**config.mk**
```make
export PLATFORM = asap7
export DESIGN_NAME = rf_write_queue_flat
export DESIGN_NICKNAME = d
export VERILOG_FILES = /design/src/rtl/rf_pkg.sv /design/src/rtl/rf_write_queue_if.sv /design/src/rtl/rf_fwd_match.sv /design/src/rtl/rf_write_queue.sv /design/src/flat_wrapper.sv
export SDC_FILE = /design/constraint.sdc
export NUM_CORES = 1
export LEC_CHECK = 0
export ABC_AREA = 1
export BUFFER_PORTS_ARGS = -buffer_cell BUFx2_ASAP7_75t_R
export CAP_MARGIN = 25
export CORE_UTILIZATION = 55
export CORNER = BC
export DETAILED_ROUTE_END_ITERATION = 10
export GPL_ROUTABILITY_DRIVEN = 1
export PLACE_DENSITY = 0.78
export SLEW_MARGIN = 5
export SYNTH_ARGS = -nofsm -noshare
export SYNTH_HDL_FRONTEND = slang
export SYNTH_HIERARCHICAL = 1
export SYNTH_MINIMUM_KEEP_SIZE = 0
export SYNTH_SLANG_ARGS = --single-unit
export TNS_END_PERCENT = 1
```
**constraint.sdc**
```tcl
# times in ps, capacitances in fF
create_clock -name clk -period 490 [get_ports clk]
set_input_delay 73.5 -clock clk [delete_from_list [all_inputs] [get_ports clk]]
set_output_delay 73.5 -clock clk [all_outputs]
set_load 1 [all_outputs]
```
**src/rtl/rf_pkg.sv**
```systemverilog
// Register-file wide constants shared by the write queue and the register file.
package rf_pkg;
  localparam int REG_ADDR_W = 5;
  localparam int REG_DATA_W = 32;
  localparam logic [REG_ADDR_W-1:0] ZERO_REG = 5'd0;
endpackage

```
**src/rtl/rf_write_queue_if.sv**
```systemverilog
// Writeback-to-queue request channel: valid/ready handshake carrying one register write.
interface rf_write_queue_if
  import rf_pkg::*;
#(
  parameter int AW = REG_ADDR_W,
  parameter int DW = REG_DATA_W
) ();
  logic          in_valid;
  logic          in_ready;
  logic [AW-1:0] in_reg;
  logic [DW-1:0] in_data;

  modport master (output in_valid, output in_reg, output in_data, input in_ready);
  modport slave  (input in_valid, input in_reg, input in_data, output in_ready);
endinterface

```
**src/rtl/rf_fwd_match.sv**
```systemverilog
// One forwarding lookup port: finds the youngest valid queue entry targeting a register.
module rf_fwd_match
  import rf_pkg::*;
#(
  parameter int DEPTH = 4,
  parameter int AW    = REG_ADDR_W,
  parameter int DW    = REG_DATA_W,
  localparam int PW   = $clog2(DEPTH)
) (
  input  logic [DEPTH-1:0]         valid,
  input  logic [DEPTH-1:0][AW-1:0] regs,
  input  logic [DEPTH-1:0][DW-1:0] datas,
  input  logic [DEPTH-1:0][PW-1:0] ages,
  input  logic [AW-1:0]            lookup,
  output logic                     hit,
  output logic [DW-1:0]            data
);
  logic [PW-1:0] best;

  // Ages are unique per entry, so the largest age among matches is the youngest write.
  always_comb begin
    hit  = 1'b0;
    data = '0;
    best = '0;
    for (int i = 0; i < DEPTH; i++) begin
      if (valid[i] && (regs[i] == lookup) && (lookup != AW'(ZERO_REG)) &&
          (!hit || (ages[i] > best))) begin
        hit  = 1'b1;
        best = ages[i];
        data = datas[i];
      end
    end
  end
endmodule

```
**src/rtl/rf_write_queue.sv**
```systemverilog
// Buffers writeback register writes and drains one per cycle into the register file,
// with two forwarding lookups over the still-queued entries.
module rf_write_queue
  import rf_pkg::*;
#(
  parameter int DEPTH = 4,
  parameter int AW    = REG_ADDR_W,
  parameter int DW    = REG_DATA_W
) (
  input  logic                       clk,
  input  logic                       rst,
  rf_write_queue_if.slave            wr,
  input  logic                       hold,
  output logic                       rf_write_en,
  output logic [AW-1:0]              rf_write_reg,
  output logic [DW-1:0]              rf_write_data,
  input  logic [AW-1:0]              fwd_reg_1,
  input  logic [AW-1:0]              fwd_reg_2,
  output logic                       fwd_hit_1,
  output logic                       fwd_hit_2,
  output logic [DW-1:0]              fwd_data_1,
  output logic [DW-1:0]              fwd_data_2,
  output logic [$clog2(DEPTH+1)-1:0] count
);
  localparam int PW = $clog2(DEPTH);
  localparam int CW = $clog2(DEPTH + 1);

  logic [DEPTH-1:0][AW-1:0] mem_reg;
  logic [DEPTH-1:0][DW-1:0] mem_data;
  logic [PW-1:0]            head;
  logic [PW-1:0]            tail;
  logic [DEPTH-1:0][PW-1:0] ages;
  logic [DEPTH-1:0]         valid;
  logic                     push;
  logic                     enq;
  logic                     pop;

  assign wr.in_ready   = (count < CW'(DEPTH));
  assign push          = wr.in_valid && wr.in_ready;
  // Register 0 is hardwired zero: the handshake completes but nothing is stored.
  assign enq           = push && (wr.in_reg != AW'(ZERO_REG));
  assign rf_write_en   = (count != '0) && !hold;
  assign pop           = rf_write_en;
  assign rf_write_reg  = mem_reg[head];
  assign rf_write_data = mem_data[head];

  always_ff @(posedge clk or negedge rst) begin
    if (!rst) begin
      mem_reg  <= '0;
      mem_data <= '0;
      head     <= '0;
      tail     <= '0;
      count    <= '0;
    end else begin
      if (enq) begin
        mem_reg[tail]  <= wr.in_reg;
        mem_data[tail] <= wr.in_data;
        tail           <= tail + PW'(1);
      end
      if (pop) begin
        head <= head + PW'(1);
      end
      case ({enq, pop})
        2'b10:   count <= count + CW'(1);
        2'b01:   count <= count - CW'(1);
        default: count <= count;
      endcase
    end
  end

  // Age is distance from head; an entry is live when its age is below the fill count.
  always_comb begin
    for (int i = 0; i < DEPTH; i++) begin
      ages[i]  = PW'(i) - head;
      valid[i] = (CW'(ages[i]) < count);
    end
  end

  rf_fwd_match #(.DEPTH(DEPTH), .AW(AW), .DW(DW)) u_fwd_1 (
    .valid  (valid),
    .regs   (mem_reg),
    .datas  (mem_data),
    .ages   (ages),
    .lookup (fwd_reg_1),
    .hit    (fwd_hit_1),
    .data   (fwd_data_1)
  );

  rf_fwd_match #(.DEPTH(DEPTH), .AW(AW), .DW(DW)) u_fwd_2 (
    .valid  (valid),
    .regs   (mem_reg),
    .datas  (mem_data),
    .ages   (ages),
    .lookup (fwd_reg_2),
    .hit    (fwd_hit_2),
    .data   (fwd_data_2)
  );
endmodule

```
**src/flat_wrapper.sv**
```systemverilog
// flat-port wrapper written by rule: the top's interface ports become plain ports
module rf_write_queue_flat import rf_pkg::*;
#(
  parameter int DEPTH = 4,
  parameter int AW    = REG_ADDR_W,
  parameter int DW    = REG_DATA_W
)
  (clk, rst, hold, rf_write_en, rf_write_reg, rf_write_data, fwd_reg_1, fwd_reg_2, fwd_hit_1, fwd_hit_2, fwd_data_1, fwd_data_2, count, wr_in_valid, wr_in_reg, wr_in_data, wr_in_ready);
  rf_write_queue_if #(.AW(AW), .DW(DW)) wr_i ();
  input  logic clk;
  input  logic rst;
  input  logic hold;
  output logic rf_write_en;
  output logic [AW-1:0] rf_write_reg;
  output logic [DW-1:0] rf_write_data;
  input  logic [AW-1:0] fwd_reg_1;
  input  logic [AW-1:0] fwd_reg_2;
  output logic fwd_hit_1;
  output logic fwd_hit_2;
  output logic [DW-1:0] fwd_data_1;
  output logic [DW-1:0] fwd_data_2;
  output logic [$clog2(DEPTH+1)-1:0] count;
  input wire logic [$bits(wr_i.in_valid)-1:0] wr_in_valid;
  input wire logic [$bits(wr_i.in_reg)-1:0] wr_in_reg;
  input wire logic [$bits(wr_i.in_data)-1:0] wr_in_data;
  output wire logic [$bits(wr_i.in_ready)-1:0] wr_in_ready;
  assign wr_i.in_valid = wr_in_valid;
  assign wr_i.in_reg = wr_in_reg;
  assign wr_i.in_data = wr_in_data;
  assign wr_in_ready = wr_i.in_ready;
  rf_write_queue #(.DEPTH(DEPTH), .AW(AW), .DW(DW)) u_core (.clk(clk), .rst(rst), .wr(wr_i), .hold(hold), .rf_write_en(rf_write_en), .rf_write_reg(rf_write_reg), .rf_write_data(rf_write_data), .fwd_reg_1(fwd_reg_1), .fwd_reg_2(fwd_reg_2), .fwd_hit_1(fwd_hit_1), .fwd_hit_2(fwd_hit_2), .fwd_data_1(fwd_data_1), .fwd_data_2(fwd_data_2), .count(count));
endmodule
```
==> impl_metrics.py, run 1 <==
metrics = {
    "worst_setup_path": {
        "critPathLaunch": "u_core/head[1]",
        "cp-start-kind": "flip-flop",
        "arrival_ps": 455,
        "critical_path_class": "flip-flop to output port",
        "reg2reg_slack_ps": 195,
        "cp.required_ps": 417,
        "reg2reg_to": "u_core/mem_data[85]",
        "rr_worst_depth": 9,
        "cp_max_fo": 40,
        "r2r-start": "u_core/count[2]",
        "cp-end-kind": "output port",
    },
    "drt": {
        "drc": 0,
        "vias": 14996,
        "first_pass_iters": 4,
        "ant_nets": 0,
        "first_iter_violations": 371,
        "drt_wl_total_microns": 4670,
        "vias_per_cell": 7.33,
        "wire_per_inst_microns": 2.28,
    },
    "worst_hold_path": {
        "hold_class": "primary input to asynchronous set/reset pin",
    },
    "sta": {
        "hold_viol": 0,
        "setup_viol": 64,
        "fin_ws_ps": -38.9,
        "tightest_slew_ps": 210,
        "report.final.slew_viol_count": 0,
        "clock_skew_ps": 4.72,
        "max-slew-margin-rel_pct": 34.2,
        "rsz0062_at_grt": "yes",
        "fmax_ghz": 1.89,
        "period_share_pct": 108,
        "fin_setup_tns_ps": -2057,
        "fin_crit_ps": 529,
    },
    "place": {
        "preCtsSetupSlack_ps": 12.9,
        "dp_hpwl_microns": 3180,
        "routabilityCongestion": 0.578,
        "placedCellCount": 1999,
        "port_buffers": 158,
    },
    "finish": {
        "final_cells": 2047,
        "nets": 1950,
        "largest_register_ffs": 128,
        "fill_cells": 1930,
        "syn2layout_area_growth_pct": 12.4,
        "drive_above_1_share_pct": 28.5,
        "antennaDiodeCount": 0,
    },
    "clock_network": {
        "h-tree-depth": 4,
        "cts_root_buf": "BUFx4",
        "cts_tree": "done",
        "clk_pin_slew_ps": 14,
        "clock_path_buffers": 2,
        "cts_buffers": 17,
        "clkLatencyLatePin_ps": 65,
        "cts_hold_buf": 0,
        "clock-sinks": 155,
    },
    "run_status": {
        "violations": "negative setup slack",
        "outcome": "finished, violations left",
    },
    "global_routing": {
        "busiest_layer": "M2",
        "gr-usage-m3_pct": 27.0,
        "grt-ovfl-total": 0,
        "grt_util_m4_pct": 3.53,
        "grt_pass1_wl_microns": 7170,
        "gr-usage-m2_pct": 30.8,
        "grt_max_degree": 66,
        "grt.total_usage_pct": 13.1,
        "grt_pass1_vias": 13660,
    },
    "yosys": {
        "avgSynthCellArea_sq_um": 0.120,
        "yosysMostFrequentCell": "AO21x1",
        "synth-main-ff-cell": "DFFASRHQNx1",
        "ys_ff_latch": 155,
        "yosys.area.top_type": "DFFASRHQNx1",
        "async_reset_ff_share_pct": 100,
        "synth_area_sq_um": 194,
        "synthCells": 1607,
        "ys_seq_area_share_pct": 30.3,
        "yosysTopAreaCellShare_pct": 30.3,
        "ys.warnings.count": 35,
        "synth_common_cells": "AO21x1, INVx1, NAND2x1",
        "synth.distinct_cells": 35,
        "synth_area_leaders": "DFFASRHQNx1, AO21x1, NAND2x1",
    },
    "power": {
        "p_total_mw": 3.74,
        "ir_drop_mv": 4.87,
        "power_per_cell_area_mw_per_mm2": 17200,
        "p_leak_nw": 129,
    },
    "floorplanning": {
        "fp.dieArea_sq_um": 431,
        "rows": 69,
        "coreArea_sq_um": 348,
        "start_util_pct": 55.6,
        "io_pins": 159,
        "die_h_microns": 20.8,
        "dieWidth_microns": 20.8,
    },
    "job": {
        "cap_violations": 0,
    },
}
[metrics by stage]
step | instance area, sq um | hold slack [ps] | utilization (%)
after floorplan | 201 | 50.7 | -
after global placement | 210 | 52.7 | 60.3
after detailed placement | 210 | 52.6 | 60.3
after CTS | 217 | 22.2 | 62.2
after global routing | 218 | 20.7 | 62.5
final | 218 | 19.2 | 62.5
[what timing repair did]
action / in CTS / in global routing
setup buffers: 10 / 7
pin swaps: 11 / 16
gates cloned: 1 / 1
resized for setup: 30 / 6
hold endpoints to repair: 0 / 0
setup endpoints to repair: 64 / 64
[kinds of logic (layout without fill, tap and decap cells)]
| group | after synthesis | after routing | synth area share, % |
|---|---|---|---|
| other cells | 1 | 155 | 0.0226 |
| buf+inv | 330 | 478 | 10.7 |
| simple gates | 666 | 666 | 33.8 |
| xor+xnor | 35 | 35 | 2.93 |
| compound gates | 420 | 420 | 22.1 |
| flops | 155 | 155 | 30.3 |
[final cells by class]
type,instances,area [sq um],share of cell area [%]
multi-input combinational,1121,114,52.6
sequential,155,58.8,27.0
timing repair buffer,224,18.6,8.54
inverter,225,10.1,4.63
tie,155,6.78,3.12
clock buffer,21,4.02,1.85
tap,138,4.02,1.85
clock inverter,8,0.948,0.436
[where the power goes]
part	switching, mW	internal (mW)	total, mW
registers	0.214	0.826	1.04
clock network	0.200	0.238	0.438
logic	1.23	1.04	2.27
[worst max path at each step]
stage	endpoint	slack, ps	cells past startpoint
6_report	fwd_data_1[6]	-39	20
5_1_grt	fwd_data_2[9]	-58	22
4_1_cts	fwd_data_2[9]	-34	23
3_5_place_dp	fwd_data_1[9]	13	18
3_3_place_gp	fwd_data_1[6]	20	18
2_1_floorplan	fwd_data_1[10]	-8	23
[per-layer routing]
metal,share of wire [%],vias up,routed length [microns]
M4,13,144,607
M6,0,0,0
M5,2.1,0,100
M2,35,8043,1630
M3,50,1219,2330
M1,-,5590,-
M7,0,-,0
[worst max-delay path, cell delays in order (launching register included)]
cell and delay (ps):
DFFASRHQNx1 54, BUFx3 21, INVx3 12, BUFx5 29, AO22x2 29, INVx1 8
AOI21x1 17, AOI21x1 16, AOI21x1 18, OAI21x1 20, NAND2x2 18, NAND2x2 10
INVx2 6, NOR2x1 9, NAND2x1 10, AOI21x1 10, BUFx6f 17, BUFx6f 18
NAND2x2 18, NAND2x2 6, BUFx2 14
[placed cells by master, fill, tap and decap left out, drive strengths merged, types with 3 or more instances in the layout]
cell type and n:
NAND3 11, AOI21 30, OR5 3, NOR2 209, AND3 102, OA211 39, AO221 37, XNOR2 15
AO21 280, TIEHI 155, INV 232, NOR3 7, BUF 245, DFFASRHQN 155, XOR2 20, OAI21 27
AND2 43, NAND2 288
(Power assumes the default switching activity.)
==> run 2: changes to the inputs <==
- GPL_TIMING_DRIVEN: unset -> 0
==> run 2 against run 1 <==
Compared with the run above:
- the flow still finishes with violations (negative setup slack)
- first-iteration DRC count rose by 14%
- worst hold slack better by 4.7 ps
- utilization up 2.8 points
- via count increased by 4.5%
- clock skew is 0.42 ps lower
- clock power grew 7.5%
- critical path depth increased by 5
- setup slack lost 4.9 ps
- global-route usage up 1.3 points
- critical endpoint is now fwd_data_1[16]
- largest power group unchanged
- highest routed layer unchanged
==> impl_metrics.py, run 2 (synthesized netlist as in run 1, its figures left out) <==
metrics = {
    "finish": {
        "nets": 2028,
        "final_cells": 2127,
        "layout_common_cells": "AO21x1, BUFx2, INVx1",
        "layout_commonest_cell": "AO21x1",
        "antennaDiodeCount": 0,
        "syn2layout_area_growth_pct": 17.5,
        "final_util_pct": 65.4,
        "drive_above_1_share_pct": 31.4,
        "final_area_sq_um": 227,
        "largest_register_ffs": 128,
    },
    "drt": {
        "ant_nets": 0,
        "dr_wl_m4_microns": 724,
        "drc": 0,
        "wire_per_inst_microns": 2.41,
        "wl_m3_microns": 2550,
        "vias_per_cell": 7.37,
        "first_iter_violations": 422,
        "drt_wl_total_microns": 5120,
        "wl_m2_microns": 1700,
        "vias": 15673,
        "first_pass_iters": 4,
    },
    "power": {
        "p_leak_nw": 142,
        "power_per_cell_area_mw_per_mm2": 17200,
        "ir_drop_mv": 6.82,
    },
    "clock_network": {
        "cts_tree": "done",
        "cts_root_buf": "BUFx4",
        "clock-sinks": 155,
        "cts_hold_buf": 0,
        "clk_pin_slew_ps": 13,
        "cts_buffers": 17,
        "h-tree-depth": 4,
        "clock_path_buffers": 2,
        "clkLatencyLatePin_ps": 64,
    },
    "global_routing": {
        "grt_pass1_vias": 14383,
        "grt_max_degree": 70,
        "grt_pass1_wl_microns": 7750,
        "grt-ovfl-total": 0,
        "grt.total_usage_pct": 14.3,
    },
    "place": {
        "routabilityCongestion": 0.581,
        "placed_area_sq_um": 217,
        "dp_hpwl_microns": 3650,
        "port_buffers": 153,
        "placedCellCount": 2055,
    },
    "worst_setup_path": {
        "critPathBufInv": 8,
        "r2r-start": "u_core/count[2]",
        "arrival_ps": 460,
        "slowest_delay_ps": 51,
        "critPathLaunch": "u_core/head[1]",
        "crit_family": "simple AND/OR/NAND/NOR gates",
        "cp-end-kind": "output port",
        "cp_max_fo": 5,
        "worst_path_max_delay_cell": "DFFASRHQNx1",
        "cpMostUsedCell": "AOI21x1",
        "critical_path_class": "flip-flop to output port",
        "cp.required_ps": 417,
        "cp-start-kind": "flip-flop",
    },
    "floorplanning": {
        "dieWidth_microns": 20.8,
        "fp.dieArea_sq_um": 431,
        "coreArea_sq_um": 348,
        "io_pins": 159,
        "die_h_microns": 20.8,
        "start_util_pct": 55.6,
        "rows": 69,
    },
    "run_status": {
        "violations": "negative setup slack",
        "outcome": "finished, violations left",
    },
    "sta": {
        "report.final.slew_viol_count": 0,
        "fmax_ghz": 1.87,
        "fin_setup_tns_ps": -2437,
        "clock_skew_ps": 4.31,
        "hold_viol": 0,
        "fin_ws_ps": -43.8,
        "tightest_slew_ps": 155,
        "setup_viol": 64,
        "fin_crit_ps": 534,
        "rsz0062_at_grt": "yes",
        "period_share_pct": 109,
        "max-slew-margin-rel_pct": 51.6,
    },
    "job": {
        "cap_violations": 0,
    },
    "worst_hold_path": {
        "hold_class": "primary input to asynchronous set/reset pin",
    },
}
run 2: cell count changes in the layout (fill, tap and decap cells not counted), moves of 2 or more:
cell / before / now
BUFx2: 152 / 210
INVx4: 4 / 2
BUFx4f: 8 / 0
BUFx6f: 10 / 31
BUFx16f: 0 / 3
BUFx10: 19 / 16
BUFx12f: 0 / 12
BUFx12: 1 / 4
INVx5: 2 / 4
BUFx3: 51 / 45
run 2: final cells by class:
| type | count | area (sq um) |
|---|---|---|
| Buffer | 103 | 11.7 |
| Clock buffer | 24 | 4.67 |
| Tap cell | 138 | 4.02 |
| Sequential cell | 155 | 58.8 |
| Tie cell | 155 | 6.78 |
| Timing Repair Buffer | 199 | 16.4 |
| Multi-Input combinational cell | 1121 | 114 |
| Inverter | 225 | 10.1 |
| Clock inverter | 7 | 0.627 |
| Fill cell | 1911 | 121 |
run 2: worst paths after layout:
check	depth (start not counted)	endpoint	slack, ps
max	25	fwd_data_1[16]	-44
min	2	u_core/mem_data[109]	24
max reg2reg	9	u_core/mem_reg[13]	262
min reg2reg	2	u_core/mem_data[47]	53
max in group asynchronous	4	u_core/mem_reg[11]	366
min in group clk	2	u_core/mem_data[122]	25
run 2: repair_timing:
action                     in CTS  in global routing
setup buffers                  37                  2
resized for setup              47                  3
cloned                          4                  0
setup endpoints to repair      64                 64
pin swaps                      35                 14
run 2: layer usage:
metal	track usage, %	vias up	share of wire, %
M1	-	5746	-
M4	3.55	159	14
M3	29.9	1404	50
M2	33.3	8364	33
M6	0	0	0
M7	0	-	0
M5	3.06	0	2.7
run 2: where the power goes:
part           internal [mW]  switching, mW  total (mW)  leakage, nW
combinational           1.11           1.29        2.39          119
clock                  0.273          0.199       0.471         4.87
sequential             0.826          0.211        1.04         17.9
total                   2.21           1.70        3.90          142
run 2: worst register-to-register path, stage delays in order (launching register included):
cell and delay, ps:
DFFASRHQNx1 46, BUFx6f 18, AND2x4 16, INVx2 5, AOI21x1 23, NAND2x2 18
NOR2x2 11, BUFx6f 20, BUFx3 30, AO21x2 25
run 2: stage by stage:
stage	hold slack [ps]	worst slack, ps	power [mW]
final	24.0	-43.8	3.90
after global routing	21.9	-62.1	4.02
after global placement	52.2	-79.5	3.33
after floorplan	50.7	-7.68	2.88
after detailed placement	51.9	-81.5	3.35
after CTS	22.8	-40.9	3.88
==> run 3: changes to the inputs <==
- TNS_END_PERCENT: 1 -> unset
==> run 3 against run 2 <==
Compared with the run above:
- the flow still finishes with violations (negative setup slack)
- non-clock buffer count increased by 32
- count of clock-buffer cells in the layout unchanged
- via count up 1.3%
==> impl_metrics.py, run 3 (synthesized netlist as in run 1, its figures left out) <==
metrics = {
    "floorplanning": {
        "start_util_pct": 55.6,
        "die_h_microns": 20.8,
        "dieWidth_microns": 20.8,
        "io_pins": 159,
        "fp.dieArea_sq_um": 431,
        "coreArea_sq_um": 348,
        "rows": 69,
    },
    "global_routing": {
        "grt_pass1_vias": 14547,
        "grt.total_usage_pct": 14.6,
        "gr-usage-m2_pct": 33.5,
        "grt-ovfl-total": 0,
        "gr-usage-m3_pct": 30.5,
        "grt_max_degree": 70,
        "grt_util_m4_pct": 3.82,
        "grt_pass1_wl_microns": 7870,
        "busiest_layer": "M2",
    },
    "clock_network": {
        "cts_root_buf": "BUFx4",
        "clock-sinks": 155,
        "cts_hold_buf": 0,
        "clock_path_buffers": 2,
        "h-tree-depth": 4,
        "clk_pin_slew_ps": 13,
        "cts_tree": "done",
        "clkLatencyLatePin_ps": 64,
        "cts_buffers": 17,
    },
    "place": {
        "dp_hpwl_microns": 3650,
        "port_buffers": 153,
        "preCtsSetupSlack_ps": -81.5,
        "routabilityCongestion": 0.581,
        "placed_area_sq_um": 217,
    },
    "run_status": {
        "violations": "negative setup slack",
        "outcome": "finished, violations left",
    },
    "power": {
        "p_int_mw": 2.26,
        "ir_drop_mv": 5.45,
        "comb_power_share_pct": 62.2,
        "p_leak_nw": 154,
        "seqPwrFrac_pct": 26.0,
        "p_sw_mw": 1.73,
        "p_total_mw": 3.99,
        "power_per_cell_area_mw_per_mm2": 17000,
        "p_clk_share_pct": 11.8,
        "swShare_pct": 43.3,
    },
    "drt": {
        "vias": 15878,
        "first_pass_iters": 4,
        "first_iter_violations": 421,
        "ant_nets": 0,
        "vias_per_cell": 7.35,
        "wire_per_inst_microns": 2.43,
        "drt_wl_total_microns": 5260,
        "drc": 0,
    },
    "worst_setup_path": {
        "slowest_delay_ps": 50,
        "cp-start-kind": "flip-flop",
        "cp_max_fo": 5,
        "cp.required_ps": 417,
        "worst_path_max_delay_cell": "DFFASRHQNx1",
        "arrival_ps": 463,
        "critical_path_class": "flip-flop to output port",
        "cpMostUsedCell": "NAND2x2",
        "cp-end-kind": "output port",
    },
    "sta": {
        "fin_ws_ps": -46.9,
        "setup_viol": 64,
        "holdWs_ps": 24.6,
        "fmax_ghz": 1.86,
        "fin_crit_ps": 537,
        "max-slew-margin-rel_pct": 49.1,
        "period_share_pct": 110,
        "clock_skew_ps": 4.77,
        "rsz0062_at_grt": "yes",
        "tightest_slew_ps": 163,
        "report.final.slew_viol_count": 0,
        "hold_viol": 0,
    },
    "finish": {
        "layout_common_cells": "AO21x1, INVx1, NOR2x1",
        "antennaDiodeCount": 0,
        "syn2layout_area_growth_pct": 21.1,
        "layout_commonest_cell": "AO21x1",
        "final_area_sq_um": 234,
        "largest_register_ffs": 128,
        "nets": 2060,
        "drive_above_1_share_pct": 33.9,
    },
    "worst_hold_path": {
        "hold_class": "primary input to asynchronous set/reset pin",
    },
    "job": {
        "cap_violations": 0,
    },
}
[run 3: cell types whose count changed in the layout (fill, tap and decap cells not counted), sizes merged]
| cell | before | now |
|---|---|---|
| BUF | 326 | 358 |
[run 3: layout make-up]
| class | instances | area [sq um] |
|---|---|---|
| tie | 155 | 6.78 |
| sequential | 155 | 58.8 |
| timing repair buffer | 232 | 21.5 |
| buffer | 102 | 12.0 |
| tap | 138 | 4.02 |
| inverter | 225 | 10.2 |
| fill | 1881 | 114 |
| clock buffer | 24 | 4.67 |
| clock inverter | 7 | 0.627 |
| multi-input combinational | 1121 | 116 |
[run 3: repair_timing]
action	in CTS	in global routing
setup endpoints to repair	64	64
setup buffers	48	21
gates resized for setup	142	28
pin swaps	70	54
cloned	7	1
[run 3: stage by stage]
step | instances | TNS [ps] | util, %
3_5_place_dp | 2055 | -4044 | 62.3
5_1_grt | 2159 | -3550 | 67.4
2_1_floorplan | 1761 | -76.8 | -
3_3_place_gp | 2052 | -3904 | 62.0
6_report | 2159 | -2633 | 67.4
4_1_cts | 2139 | -2090 | 66.6
[run 3: final timing paths]
path,end,slack (ps),cells after the start,from
min in group clk,u_core/mem_data[40],25,2,wr_in_data[8]
max in group asynchronous,u_core/mem_reg[11],368,4,rst
min,u_core/mem_data[109],25,2,rst
max,fwd_data_1[16],-47,26,u_core/head[1]
min reg2reg,u_core/mem_data[47],53,2,u_core/mem_data[47]
max reg2reg,u_core/mem_reg[10],262,9,u_core/count[2]
[run 3: critical path, delay by kind of cell (launching register included)]
family / cells / cell delay [ps]
simple gates: 12 / 138
flops: 1 / 50
compound gates: 6 / 86
buf+inv: 8 / 115
[run 3: per-layer routing]
metal	vias up	wire, microns
M1	5810	-
M2	8518	1730
M3	1383	2650
M4	161	739
M5	4	141
M6	2	1
M7	-	0
[run 3: power groups by stage]
| stage | registers (mW) | logic, mW | clock network [mW] |
|---|---|---|---|
| 2_1_floorplan | 1.03 | 1.85 | 0 |
| 3_3_place_gp | 1.06 | 2.27 | 0 |
| 3_5_place_dp | 1.05 | 2.30 | 0 |
| 4_1_cts | 1.03 | 2.43 | 0.471 |
| 5_1_grt | 1.05 | 2.57 | 0.486 |
| 6_report | 1.04 | 2.48 | 0.471 |
